==> config.mk <==
export PLATFORM = asap7
export DESIGN_NAME = alu_mul_seq
export DESIGN_NICKNAME = d
export VERILOG_FILES = /design/src/rtl/alu_mul_seq.sv
export SDC_FILE = /design/constraint.sdc
export NUM_CORES = 1
export LEC_CHECK = 0
export BUFFER_PORTS_ARGS = -buffer_cell BUFx4_ASAP7_75t_R
export CAP_MARGIN = 15
export CORE_ASPECT_RATIO = 0.7
export CORE_MARGIN = 1
export CORE_UTILIZATION = 40
export CORNER = BC
export DETAILED_ROUTE_END_ITERATION = 16
export GPL_ROUTABILITY_DRIVEN = 0
export PLACE_DENSITY = 0.67
export SYNTH_ARGS = -nofsm -noshare
export SYNTH_HDL_FRONTEND = slang
export SYNTH_SLANG_ARGS = --single-unit
export TNS_END_PERCENT = 10
==> constraint.sdc <==
# times in ps, capacitances in fF
create_clock -name Clock -period 392 [get_ports Clock]
set_input_delay 19.6 -clock Clock [delete_from_list [all_inputs] [get_ports Clock]]
set_output_delay 19.6 -clock Clock [all_outputs]
set_load 1 [all_outputs]
==> src/rtl/alu_mul_seq.sv <==
// alu_mul_seq: sequential shift-add multiplier feeding the ALU MUL result input.
// It runs one partial product per clock for WIDTH clocks and registers the
// 2*WIDTH product as a low word (Product) and a high word (ProductHigh).
// Optional macro ALU_MUL_SIGNED_EN selects two's-complement operands. When the
// macro is undefined the block does an unsigned multiply only.
module alu_mul_seq #(
  parameter int unsigned WIDTH = 24
) (
  input  logic             Clock,
  input  logic             ResetN,
  input  logic             Start,
  input  logic [WIDTH-1:0] A,
  input  logic [WIDTH-1:0] B,
  output logic             Busy,
  output logic             Done,
  output logic [WIDTH-1:0] Product,
  output logic [WIDTH-1:0] ProductHigh,
  output logic             Overflow
);

  localparam int unsigned AW = 2 * WIDTH;
  localparam int unsigned CW = $clog2(WIDTH + 1);

  typedef enum logic [1:0] {
    IDLE = 2'd0,
    RUN  = 2'd1,
    DONE = 2'd2
  } state_t;

  state_t state, state_n;

  // The low half of acc doubles as the multiplier shift register.
  logic [AW-1:0]    acc;
  logic [WIDTH-1:0] mcand;
  logic [CW-1:0]    cnt;

  logic             load;
  logic             step;
  logic             last;

  logic [WIDTH:0]   sum;
  logic [AW-1:0]    acc_step;
  logic [AW-1:0]    result;
  logic             ovf;
  logic [WIDTH-1:0] a_mag;
  logic [WIDTH-1:0] b_mag;

`ifdef ALU_MUL_SIGNED_EN
  logic neg;
`endif

  // State register.
  always_ff @(posedge Clock or negedge ResetN) begin
    if (!ResetN) begin
      state <= IDLE;
    end else begin
      state <= state_n;
    end
  end

  // Next-state and datapath control; Start is honoured only in IDLE or DONE.
  always_comb begin
    state_n = state;
    load    = 1'b0;
    step    = 1'b0;
    last    = 1'b0;
    case (state)
      IDLE: begin
        if (Start) begin
          load    = 1'b1;
          state_n = RUN;
        end
      end
      RUN: begin
        step = 1'b1;
        if (cnt == CW'(1)) begin
          last    = 1'b1;
          state_n = DONE;
        end
      end
      DONE: begin
        if (Start) begin
          load    = 1'b1;
          state_n = RUN;
        end else begin
          state_n = IDLE;
        end
      end
      default: state_n = IDLE;
    endcase
  end

  // Operand magnitudes; the most negative value maps to 2^(WIDTH-1) unsigned.
  always_comb begin
`ifdef ALU_MUL_SIGNED_EN
    a_mag = A[WIDTH-1] ? (-A) : A;
    b_mag = B[WIDTH-1] ? (-B) : B;
`else
    a_mag = A;
    b_mag = B;
`endif
  end

  // One shift-add step with a WIDTH+1 bit adder, plus final sign fix-up and overflow.
  always_comb begin
    sum      = {1'b0, acc[AW-1:WIDTH]} + {1'b0, (acc[0] ? mcand : {WIDTH{1'b0}})};
    acc_step = {sum, acc[WIDTH-1:1]};
`ifdef ALU_MUL_SIGNED_EN
    result   = neg ? (-acc_step) : acc_step;
    ovf      = (result[AW-1:WIDTH] != {WIDTH{result[WIDTH-1]}});
`else
    result   = acc_step;
    ovf      = |result[AW-1:WIDTH];
`endif
  end

  // Iteration registers: operand latch, accumulator and step counter.
  always_ff @(posedge Clock or negedge ResetN) begin
    if (!ResetN) begin
      acc   <= '0;
      mcand <= '0;
      cnt   <= '0;
`ifdef ALU_MUL_SIGNED_EN
      neg   <= 1'b0;
`endif
    end else if (load) begin
      acc   <= {{WIDTH{1'b0}}, b_mag};
      mcand <= a_mag;
      cnt   <= CW'(WIDTH);
`ifdef ALU_MUL_SIGNED_EN
      neg   <= A[WIDTH-1] ^ B[WIDTH-1];
`endif
    end else if (step) begin
      acc <= acc_step;
      cnt <= cnt - CW'(1);
    end
  end

  // Registered outputs; results change only on the final RUN step.
  always_ff @(posedge Clock or negedge ResetN) begin
    if (!ResetN) begin
      Busy        <= 1'b0;
      Done        <= 1'b0;
      Product     <= '0;
      ProductHigh <= '0;
      Overflow    <= 1'b0;
    end else begin
      Busy <= (state_n == RUN);
      Done <= (state_n == DONE);
      if (last) begin
        Product     <= result[WIDTH-1:0];
        ProductHigh <= result[AW-1:WIDTH];
        Overflow    <= ovf;
      end
    end
  end

endmodule

### After elaboration in Yosys (flattened, before gate mapping)

Cells that the tools add are included.
Widths: inputs -> output; s select.

| word-level totals | value |
|---|---|
| bits in registers | 130 |
| input bits | 51 |
| output and inout bits | 51 |
| word-level logic and storage cells | 34 |

| cells by class | value |
|---|---|
| add/subtract/negate cells | 2 |
| equality and inequality tests | 5 |
| mux-type cells | 14 |
| reductions and logical operators | 4 |

Operators with widths:

| kind | count |
|---|---|
| $mux 48 | 2 |
| $add 24x24->25 | 1 |
| $mux 24 | 1 |
| $reduce_or 24->1 | 1 |
| $mux 5 | 2 |
| $mux 1 | 6 |
| $pmux 2 s3 | 1 |
| $eq 5x1->1 const B | 1 |
| $sub 5x1->5 const B | 1 |
| $eq 2x1->1 const B | 2 |
| $eq 2x2->1 const B | 2 |
| $mux 2 | 2 |
| $logic_not 2->1 | 1 |
| $reduce_bool 2->1 | 1 |
| $reduce_or 2->1 | 1 |

### Depth between registers and ports, before layout

Gate-level depths: netlist (run 1).

| logic depth | value |
|---|---|
| word-level depth | 4 |
| gate-level depth with buffers | 18 |
| gate-level depth less buffers | 12 |

### Worst setup path before layout (run 1)

OpenSTA, ideal clock, no wires.

| path | value |
|---|---|
| path type | register to register |
| start | reg acc[0] |
| end | reg Overflow |
| library setup time | 6.9 ps |
| arrival time | 440.0 ps |
| required time | 385.1 ps |
| slack | -54.9 ps |
| stages on the path, launching flop included | 19 |
| path buffers | 6 |
| clock period less this slack | 446.9 ps |
| cells stage by stage | DFFASRHQNx1 BUFx6f BUFx12f BUFx3 BUFx2 BUFx2 OR3x1 FAx1 INVx1 OR4x1 OA21x2 AO32x1 BUFx3 AO21x1 XNOR2x2 AND5x2 AND5x1 AND5x1 AOI22x1 |

| between the ends | value |
|---|---|
| longest elaborated chain between the ends | 3 |

RTL lines:

| what | line | source |
|---|---|---|
| start, declared | 33 | `logic [AW-1:0] acc;` |
| start signal, assigned | 127 | `acc <= {{WIDTH{1'b0}}, b_mag};` |
| start signal, assigned | 134 | `acc <= acc_step;` |
| $mux 24 | 106 | `sum = {1'b0, acc[AW-1:WIDTH]} + {1'b0, (acc[0] ? mcand : {WIDTH{1'b0}})};` |
| $add 24x24->25 | 106 |  |
| $reduce_or 24->1 | 113 | `ovf = \|result[AW-1:WIDTH];` |
| end signal, assigned | 153 | `Overflow <= ovf;` |
| end, declared | 18 | `output logic Overflow` |

No other way between the ends.
A chain may end at the register's enable or synchronous reset.

### Worst setup path in the final report (run 1)

Ends and elaborated chain as after synthesis.

==> out/qor.yml, run 1 <==
status:
  status: "finished, violations left"
  violations: "setup timing"
final_layout:
  postLayoutCoreUtil_pct: 51.2
  drive_above_1_share_pct: 40.0
  area_delta_synth_final_pct: 25.3
  final_common_cell: "BUFx2"
  stdcell_count: 1322
  nets: 1257
  antennaDiodeCount: 0
  nFillCells: 1584
  layout_common_cells: "148 x BUFx2, 128 x DFFASRHQNx1, 128 x TIEHIx1"
floorplan:
  die_x_um: 22.8
  core-area_sq_um: 298
  core.rowCount: 53
  fp.dieH_um: 16.6
  die_area_sq_um: 379
  initial_core_util_pct: 40.9
  io_pins: 102
logic_synthesis:
  avgSynthCellArea_sq_um: 0.140
  ys_warn_count: 1
  ys_types: 42
  seq_area_frac_synth_pct: 39.9
  synth-adder-area-share_pct: 1.68
  syn-cell-area_sq_um: 122
  synth-simple-area-share_pct: 20.4
  synth_xor_area_share_pct: 7.12
  synth_compound_area_share_pct: 22.4
  synth_comb_area_leader: "compound AO/OA/AOI/OAI gates"
  ys_seq_elements: 128
  syn_inst: 870
clock_tree:
  numCtsBuffers: 17
  h-tree-depth: 4
  clock_latency_ps: 63
  cts_sinks: 128
  cts-root-buf: "BUFx4"
  clkTransAtPathRegs_ps: 11
  cts_post_setup_buffers_inserted: 0
  cts_max_path_buffers: 2
  cts_tree: "built"
routing:
  routed_wl_um: 2710
  vias_per_cell: 7.02
  wl_per_cell_um: 2.05
  drc: 0
  m4_length_um: 242
  vias: 9280
  first_pass_iters: 4
  drtIter0Drc: 316
  m3_length_um: 1220
  wl_m2_um: 1180
  ant_nets: 0
critical_path:
  r2r_cells: 11
  critPathLaunchType: "flop"
  slowest_stage: "DFFASRHQNx1"
  critical_path.top_delay_family: "simple AND/OR/NAND/NOR gates"
  r2r_slack_ps: -7
  crit_end: "Overflow$_DFFE_PN0P_"
  worstSetupPathType: "reg2reg"
  cp_data_required_time_ps: 445
  crit_path_max_fanout: 97
  rr_startpoint: "acc[0]$_DFFE_PN0P_"
  cp.arrival_ps: 452
  crit_top_cell: "AND5x1"
  crit_cells: 11
  crit_start: "acc[0]$_DFFE_PN0P_"
  crit_path_cell_trace: "BUFx6f > INVx3 > OAI21x1 > AND2x2 > AO32x1 > AO21x1 > XNOR2x2 > AND5x2 > AND5x1 > AND5x1 > AOI22x1"
  cp-end-kind: "flop"
  crit_path_max_incr_delay_ps: 48
  r2r-end: "Overflow$_DFFE_PN0P_"
  critical_path_buf_inv_count: 2
timing:
  tightest_slew_ps: 232
  slew_headroom_pct: 27.4
  fin_ws_ps: -7.16
  finalHoldViolCount: 0
  setup-violations-final: 1
  post-route-min-period_ps: 399
  finalCritPeriodShare_pct: 102
  rsz0062_at_grt: "no"
  clock_skew_ps: 3.96
  fmax_mhz: 2510
  slew_viol_final: 0
hold_path:
  hold_class: "in2reg"
global_routing:
  grt_pass1_vias: 8346
  grt_max_degree: 98
  grt_pass1_wl_um: 4270
  groute.usage.overall_pct: 8.70
  overflow: 0
run:
  cap_violations: 0
placed_design:
  place_inst: 1147
  place_ws_ps: 23.6
  portBuffers: 101
  dp_hpwl_um: 1870
power:
  power_mw: 4.03
  leakage_nw: 80.2
  p_per_area_nw_per_um2: 26400
  ir_worst_vdd_uv: 9540
-- report_power, final --
part           total (mW)  switching (mW)  internal, mW
Sequential           1.16           0.319         0.839
Clock               0.563           0.196         0.367
Combinational        2.31            1.04          1.27
-- worst min-delay path by stage --
stage	start	endpoint	slack [ps]	cells past startpoint
6_report	B[12]	acc[12]$_DFFE_PN0P_	4	4
5_1_grt	B[12]	acc[12]$_DFFE_PN0P_	0.2	4
4_1_cts	B[10]	acc[10]$_DFFE_PN0P_	0.01	4
3_5_place_dp	B[16]	acc[16]$_DFFE_PN0P_	40	2
3_3_place_gp	cnt[0]$_DFFE_PN0P_	cnt[0]$_DFFE_PN0P_	40	1
2_1_floorplan	ResetN	Done$_DFF_PN0_	3	0
-- per-stage QoR --
step | hold slack, ps | TNS, ps | cell area [sq um]
4_1_cts | 0.0121 | 0 | 152
3_3_place_gp | 39.9 | 0 | 136
3_5_place_dp | 40.2 | 0 | 136
5_1_grt | 0.153 | 0 | 152
2_1_floorplan | 2.70 | -7.02 | 128
6_report | 3.85 | -7.16 | 152
-- state kept, by name, summed over array words and instances (netlist names) --
| name | count |
|---|---|
| ProductHigh | 24 |
| Product | 24 |
| Overflow | 1 |
| mcand | 24 |
| Done | 1 |
| state | 1 |
| acc | 48 |
| cnt | 5 |
-- layout make-up --
cell class	count	area, sq um	share of cell area [%]
multi-input combinational	568	62.9	41.3
sequential	128	48.5	31.9
timing repair buffer	260	22.3	14.7
tie	128	5.60	3.68
clock buffer	28	5.22	3.43
inverter	102	4.51	2.96
tap	106	3.09	2.03
clock inverter	2	0.160	0.105
-- repair_timing --
action,in CTS,in global routing
endpoints found under the setup margin,0,3
hold buffers,142,3
gates resized for setup,0,2
hold endpoints to repair,118,3
-- routing by layer --
layer / global-route usage, % / part of all wire [%] / up-vias
M4: 2.86 / 8.9 / 85
M2: 22.6 / 43 / 5193
M7: 0 / 0 / -
M5: 1.85 / 2.4 / 0
M6: 0 / 0 / 0
M3: 15.6 / 45 / 501
M1: - / - / 3501
-- worst register-to-register path: stages, from the launching register on --
cell and delay, ps:
DFFASRHQNx1 48, BUFx6f 29, INVx3 108, OAI21x1 19, AND2x2 19, AO32x1 30, AO21x1 22, XNOR2x2 26
AND5x2 24, AND5x1 27, AND5x1 28, AOI22x1 9
-- cells in the mapped netlist --
cell type	instances	share of area (%)
AO33x2	4	0.48
AND5x1	2	0.19
AO32x1	9	0.86
MAJx2	14	1.5
OAI21x1	9	0.86
BUFx12f	1	0.22
BUFx6f	2	0.24
AND3x1	20	1.4
AND4x1	6	0.50
TIEHIx1	1	0.036
BUFx4f	1	0.096
NOR2x1	90	6.5
NAND3x1	4	0.53
AND2x2	24	1.7
AOI21x1	15	1.4
NOR3x1	1	0.13
OR2x2	26	1.9
INVx1	101	3.6
NAND2x1	38	2.7
OA22x2	5	0.60
AO221x1	21	2.5
BUFx3	9	0.65
AO31x2	2	0.38
OR5x1	13	1.2
XNOR2x2	48	6.3
AO21x1	71	5.1
OA31x2	2	0.36
AND5x2	1	0.24
OR4x1	16	1.3
AO221x2	1	0.13
OA211x2	8	0.77
BUFx2	58	3.5
FAx1	1	0.17
AOI22x1	1	0.12
DFFASRHQNx1	128	40
OAI22x1	19	2.3
AOI211x1	10	1.4
OR3x1	28	2.0
OA21x2	47	3.9
INVx2	1	0.048
XOR2x2	6	0.79
AO211x2	6	1.2
-- logic make-up after synthesis --
group / count (synthesis)
adders and majority gates: 15
buffers and inverters: 173
other: 1
AOI/OAI and AO/OA: 230
xor gates and xnor gates: 54
DFF: 128
and+or+nand+nor: 269
Power figures use the tool's default switching activity.
==> run 2, diff against run 1 <==
--- a/config.mk
+++ b/config.mk
@@ -5,6 +5,7 @@
 export SDC_FILE = /design/constraint.sdc
 export NUM_CORES = 1
 export LEC_CHECK = 0
+export ABC_AREA = 1
 export BUFFER_PORTS_ARGS = -buffer_cell BUFx4_ASAP7_75t_R
 export CAP_MARGIN = 15
 export CORE_ASPECT_RATIO = 0.7
==> out/qor.yml, run 2 <==
timing:
  post-route-min-period_ps: 329  # -69.9 ps
  slew_viol_final: 0  # unchanged
  fin_tns_setup_ps: 0  # +7.16 ps
  finalHoldViolCount: 0  # unchanged
  tightest_slew_ps: 302  # +69.5 ps
  finalCritPeriodShare_pct: 84.0  # -18 points
  fmax_mhz: 3040  # +21%
  slew_headroom_pct: 5.70  # -22 points
  rsz0062_at_grt: "no"
  setup-violations-final: 0  # -1
  clock_skew_ps: 3.84  # -0.122 ps
  fin_ws_ps: 62.7  # +69.9 ps
clock_tree:
  cts_post_setup_buffers_inserted: 0  # unchanged
  cts_tree: "built"
  clock_latency_ps: 63  # about the same
  cts_max_path_buffers: 2  # unchanged
  numCtsBuffers: 17  # unchanged
  cts_resized: 0  # unchanged
  postCtsHoldBufs: 145  # +2.1%
  cts-root-buf: "BUFx4"
  clkTransAtPathRegs_ps: 11  # about the same
  cts_sinks: 128  # unchanged
  h-tree-depth: 4  # unchanged
final_layout:
  area_delta_synth_final_pct: 27.1
  largest_register_ff_count: 48  # unchanged
  nets: 1322  # +5.2%
  finalInstanceArea_sq_um: 154  # +1.2%
  final_common_cell: "NOR2x1"
  antennaDiodeCount: 0  # unchanged
  drive_above_1_share_pct: 32.1  # -7.9 points
  layout_common_cells: "148 x NOR2x1, 146 x BUFx2, 136 x INVx1"
  top_register: "acc"
  stdcell_count: 1389  # +5.1%
routing:
  vias_per_cell: 6.63  # -5.6%
  wl_per_cell_um: 2.00  # -2.6%
  drc: 0  # unchanged
  drtIter0Drc: 293  # -7.3%
  ant_nets: 0  # unchanged
  first_pass_iters: 4  # unchanged
  routed_wl_um: 2780  # +2.4%
  vias: 9203  # -0.83%
run:
  cap_violations: 0  # unchanged
floorplan:
  fp.dieH_um: 16.6  # -0.14%
  die_area_sq_um: 378  # -0.29%
  core.rowCount: 53  # unchanged
  io_pins: 102  # unchanged
  initial_core_util_pct: 40.8  # about the same
  core-area_sq_um: 297  # -0.26%
  die_x_um: 22.8  # -0.15%
global_routing:
  grt_use_m2_pct: 25.0  # +2.4 points
  use_m3_pct: 14.7  # -0.84 points
  grt_max_degree: 87  # -11%
  grt_pass1_vias: 8380  # +0.41%
  groute.usage.overall_pct: 9.03  # +0.33 points
  gr-max-usage-layer: "M2"
  overflow: 0  # unchanged
  grt_pass1_wl_um: 4380  # +2.6%
  use_m4_pct: 2.79  # -0.071 points
critical_path:
  critical_path_buf_inv_count: 1  # -1
  critical_path.top_delay_family: "simple AND/OR/NAND/NOR gates"
  r2r_cells: 13  # +2
  critPathLaunchType: "flop"
  crit_path_max_incr_delay_ps: 58  # +10 ps
  crit_path_cell_trace: "BUFx3 > NOR2x2 > XOR2x2 > NAND2x1 > NOR2x1 > NAND2x1 > NOR2x1 > OA21x2 > OAI21x1 > NAND2x1 > NAND3x1 > NOR2x1 > AOI21x1"
  rr_startpoint: "acc[0]$_DFFE_PN0P_"
  cp-end-kind: "flop"
  r2r-end: "Overflow$_DFFE_PN0P_"
  cp_data_required_time_ps: 439  # -6 ps
  crit_path_max_fanout: 16  # -84%
  worstSetupPathType: "reg2reg"
  slowest_stage: "DFFASRHQNx1"
  r2r_slack_ps: 63  # +70 ps
  cp.arrival_ps: 376  # -76 ps
logic_synthesis:
  synthMostInstantiatedCell: "NOR2x1"
  avgSynthCellArea_sq_um: 0.134  # -3.9%
  ys_warn_count: 1  # unchanged
  synthFlopType: "DFFASRHQNx1"
  synth.top_cell.area_share_pct: 40.0  # +0.13 points
  syn_inst: 902  # +3.7%
  ys_types: 31  # -26%
  synth_common_cells: "148 x NOR2x1, 137 x INVx1, 128 x DFFASRHQNx1, 103 x AO21x1, 59 x NAND2x1"
  synth.area.top_cells: "DFFASRHQNx1 40%, NOR2x1 11%, AO21x1 7.4%, INVx1 4.9%, XOR2x2 4.5%"
  ys_seq_elements: 128  # unchanged
  synth_top_cell_by_area: "DFFASRHQNx1"
  syn-cell-area_sq_um: 121  # -0.32%
  seq_area_frac_synth_pct: 40.0  # +0.13 points
  async_flop_share_pct: 100  # unchanged
placed_design:
  place_ws_ps: 72.3  # +48.6 ps
  place_inst: 1212  # +5.7%
  place_area_sq_um: 138  # +1.3%
  dp_hpwl_um: 2090  # +11%
  portBuffers: 101  # unchanged
hold_path:
  hold_class: "in2async"
power:
  internal_power_mw: 2.20  # -11%
  power_mw: 3.94  # -2.2%
  seqPwrFrac_pct: 25.8  # -3.0 points
  p_per_area_nw_per_um2: 25600  # -3.4%
  p_switching_mw: 1.74  # +12%
  comb_power_share_pct: 60.0  # +2.7 points
  power_frac_clock_pct: 14.3  # +0.3 points
  ir_worst_vdd_uv: 6390  # -33%
  netSwitchingFraction_pct: 44.2  # +5.7 points
  leakage_nw: 79.4  # -1.0%
status:
  status: "finished, final reports clean"
## run 2: cells by family after synthesis
kind of cell	share of synthesized area (%)
compound gates	22.0
xor+xnor	4.92
other cells	0.0361
simple gates	25.0
fa+ha+maj	0.277
buf+inv	7.75
flops	40.0
## run 2: worst min-delay path, cell delays in order
cell	delay [ps]
BUFx2	10
BUFx2	12
BUFx4	31
## run 2: per-layer routing
| layer | routed length, um | vias to the layer above |
|---|---|---|
| M1 | - | 3516 |
| M2 | 1260 | 5088 |
| M3 | 1180 | 513 |
| M4 | 262 | 84 |
| M5 | 80 | 2 |
| M6 | 0 | 0 |
| M7 | 0 | - |
## run 2: power by group through the flow
stage          clock network [mW]  logic (mW)  registers, mW
2_1_floorplan                   0        1.93          0.992
3_3_place_gp                    0        2.26           1.02
3_5_place_dp                    0        2.27           1.02
4_1_cts                     0.568        2.35           1.01
5_1_grt                     0.583        2.46           1.03
6_report                    0.561        2.36           1.01
## run 2: final cells by class
cell class	count	area (sq um)
well taps	106	3.09
tie cells	128	5.60
clock buffers	23	4.55
inverters	140	6.18
multi-input cells	596	63.2
clock inverters	9	0.831
repair buffers	259	22.1
fillers	1563	143
flip-flops and latches	128	48.5
## run 2: how the worst max path moves through the flow
| stage | from | end | slack, ps | cells past startpoint |
|---|---|---|---|---|
| global route | acc[0]$_DFFE_PN0P_ | Overflow$_DFFE_PN0P_ | 53 | 15 |
| detailed placement | acc[0]$_DFFE_PN0P_ | Overflow$_DFFE_PN0P_ | 72 | 13 |
| global placement | acc[0]$_DFFE_PN0P_ | Overflow$_DFFE_PN0P_ | 69 | 13 |
| finish | acc[0]$_DFFE_PN0P_ | Overflow$_DFFE_PN0P_ | 63 | 13 |
| CTS | acc[0]$_DFFE_PN0P_ | Overflow$_DFFE_PN0P_ | 67 | 13 |
| floorplan | acc[0]$_DFFE_PN0P_ | Overflow$_DFFE_PN0P_ | 105 | 16 |
## run 2: stage by stage
stage               util (%)  hold WS, ps
floorplan                  -         2.70
global placement        46.6         38.9
detailed placement      46.6         39.1
CTS                     51.9         1.06
global route            51.9        0.899
finish                  51.9         1.30
==> run 3, diff against run 2 <==
--- a/config.mk
+++ b/config.mk
@@ -14,7 +14,7 @@
 export CORNER = BC
 export DETAILED_ROUTE_END_ITERATION = 16
 export GPL_ROUTABILITY_DRIVEN = 0
-export PLACE_DENSITY = 0.67
+export PLACE_DENSITY = 0.65
 export SYNTH_ARGS = -nofsm -noshare
 export SYNTH_HDL_FRONTEND = slang
 export SYNTH_SLANG_ARGS = --single-unit
==> constraint.sdc (replaced) <==
# times in ps, capacitances in fF
create_clock -name Clock -period 305 [get_ports Clock]
set_input_delay 15.25 -clock Clock [delete_from_list [all_inputs] [get_ports Clock]]
set_output_delay 15.25 -clock Clock [all_outputs]
set_load 1 [all_outputs]
==> out/qor.yml, run 3 (synthesized netlist as in run 2, its figures left out) <==
critical_path:
  cp-end-kind: "flop"
  r2r_cells: 14  # +1
  r2r_slack_ps: 10  # -52 ps
  critPathLaunchType: "flop"
  r2r-end: "Overflow$_DFFE_PN0P_"
  worstSetupPathType: "reg2reg"
  rr_startpoint: "acc[0]$_DFFE_PN0P_"
  cp_data_required_time_ps: 352  # -87 ps
  cp.arrival_ps: 342  # -34 ps
  crit_path_max_fanout: 7  # -9
placed_design:
  place_inst: 1229  # +1.4%
  place_ws_ps: 9.97  # -62.3 ps
  dp_hpwl_um: 2100  # +0.69%
  portBuffers: 101  # unchanged
hold_path:
  hold_start: "B[18]"
  hold_class: "in2reg"
  min_path_cells: 6
  min_to: "acc[18]$_DFFE_PN0P_"
final_layout:
  top_register: "acc"
  layout_common_cells: "159 x BUFx2, 147 x NOR2x1, 136 x INVx1"
  postLayoutCoreUtil_pct: 53.3  # +1.4 points
  nFillCells: 1595  # +2.0%
  area_delta_synth_final_pct: 30.5
  final_common_cell: "BUFx2"
  ff_latch_area_sq_um: 48.5  # unchanged
  nets: 1367  # +3.4%
  stdcell_count: 1433  # +3.2%
  drive_above_1_share_pct: 34.4  # +2.3 points
  largest_register_ff_count: 48  # unchanged
  multi_input_area_sq_um: 63.3  # about the same
  antennaDiodeCount: 0  # unchanged
floorplan:
  initial_core_util_pct: 40.8  # unchanged
  core.rowCount: 53  # unchanged
  fp.dieH_um: 16.6  # unchanged
  die_x_um: 22.8  # unchanged
  die_area_sq_um: 378  # unchanged
  core-area_sq_um: 297  # unchanged
  io_pins: 102  # unchanged
clock_tree:
  clock_latency_ps: 63  # about the same
  h-tree-depth: 4  # unchanged
  cts-root-buf: "BUFx4"
  cts_max_path_buffers: 2  # unchanged
  clkTransAtPathRegs_ps: 13  # about the same
  cts_tree: "built"
  numCtsBuffers: 17  # unchanged
  cts_sinks: 128  # unchanged
routing:
  wl_per_cell_um: 1.94  # -2.9%
  vias: 9384  # +2.0%
  first_pass_iters: 4  # unchanged
  drtIter0Drc: 214  # -27%
  routed_wl_um: 2780  # +0.18%
  ant_nets: 0  # unchanged
  drc: 0  # unchanged
  vias_per_cell: 6.55  # -1.2%
global_routing:
  grt_max_degree: 49  # -44%
  overflow: 0  # unchanged
  grt_pass1_wl_um: 4360  # -0.48%
  grt_pass1_vias: 8589  # +2.5%
  groute.usage.overall_pct: 9.05  # +0.017 points
power:
  comb_power_share_pct: 61.9  # +1.9 points
  internal_power_mw: 2.96  # +35%
  power_frac_clock_pct: 13.2  # -1.1 points
  ir_worst_vdd_uv: 9260  # +45%
  seqPwrFrac_pct: 24.9  # -0.9 points
  leakage_nw: 83.3  # +4.9%
  p_switching_mw: 2.26  # +30%
  netSwitchingFraction_pct: 43.3  # -0.92 points
  p_per_area_nw_per_um2: 33000  # +29%
timing:
  rsz0062_at_grt: "no"
  slew_headroom_pct: 48.7  # +43 points
  fmax_mhz: 3390  # +12%
  setup-violations-final: 0  # unchanged
  post-route-min-period_ps: 295  # -34.5 ps
  clock_skew_ps: 3.83  # -0.00619 ps
  finalHoldViolCount: 0  # unchanged
  finalCritPeriodShare_pct: 96.6  # +13 points
  fin_ws_ps: 10.3  # -52.5 ps
  tightest_slew_ps: 164  # -138 ps
  fin_tns_setup_ps: 0  # unchanged
  slew_viol_final: 0  # unchanged
status:
  status: "finished, final reports clean"
run:
  cap_violations: 0  # unchanged
[run 3: cell count changes in the layout (fill, tap and decap cells not counted), sizes merged]
| cell | before | now |
|---|---|---|
| BUF | 282 | 328 |
| INV | 149 | 147 |
[run 3: worst max-delay path, stage by stage, from the launching register on]
cell,delay [ps]
DFFASRHQNx1,46
BUFx3,24
INVx1,21
AND3x1,27
NOR2x1,19
AND2x2,24
NAND2x1,17
INVx1,15
NAND2x1,12
AOI21x1,9
OAI21x1,14
NAND2x1,14
OAI21x1,10
NOR3x1,13
AOI21x1,10
[run 3: power by group through the flow]
stage                     Combinational (mW)  Clock, mW  Sequential [mW]
after floorplan                         2.48          0             1.27
after global placement                  2.98          0             1.31
after detailed placement                3.00          0             1.31
after CTS                               3.13      0.697             1.30
after global routing                    3.37      0.718             1.32
final                                   3.23      0.689             1.30
[run 3: layout make-up]
type,count,area share (%)
multi-input cells,596,40.0
flip-flops and latches,128,30.7
repair buffers,304,16.7
inverters,140,3.91
tie cells,128,3.54
clock buffers,24,2.82
well taps,106,1.95
clock inverters,7,0.369
[run 3: how the worst max path moves through the flow]
stage | startpoint | endpoint | slack (ps) | depth (start not counted)
finish | acc[0]$_DFFE_PN0P_ | Overflow$_DFFE_PN0P_ | 10 | 14
global route | acc[0]$_DFFE_PN0P_ | Overflow$_DFFE_PN0P_ | 0.7 | 16
CTS | acc[0]$_DFFE_PN0P_ | Overflow$_DFFE_PN0P_ | 7 | 14
detailed placement | acc[0]$_DFFE_PN0P_ | Overflow$_DFFE_PN0P_ | 10 | 14
global placement | acc[0]$_DFFE_PN0P_ | Overflow$_DFFE_PN0P_ | 13 | 15
floorplan | acc[0]$_DFFE_PN0P_ | Overflow$_DFFE_PN0P_ | 18 | 16
[run 3: per-stage QoR]
stage	hold slack (ps)	total power [mW]	area, sq um
3_3_place_gp	35.2	4.29	140
4_1_cts	0.221	5.12	156
3_5_place_dp	35.4	4.31	140
6_report	3.16	5.22	158
2_1_floorplan	-1.65	3.76	127
5_1_grt	0.309	5.40	158
[run 3: per-layer routing]
metal | routed length, um | track usage, % | vias to the layer above
M7 | 0 | 0 | -
M5 | 75 | 2.31 | 0
M4 | 297 | 3.32 | 82
M1 | - | - | 3605
M3 | 1160 | 15.0 | 528
M6 | 0 | 0 | 0
M2 | 1240 | 24.3 | 5169
[run 3: what timing repair did]
item / in CTS / in global routing
hold buffers: 156 / 0
hold endpoints to repair: 126 / 0
setup buffers: 0 / 17
endpoints found under the setup margin: 0 / 1
gates resized for setup: 0 / 3
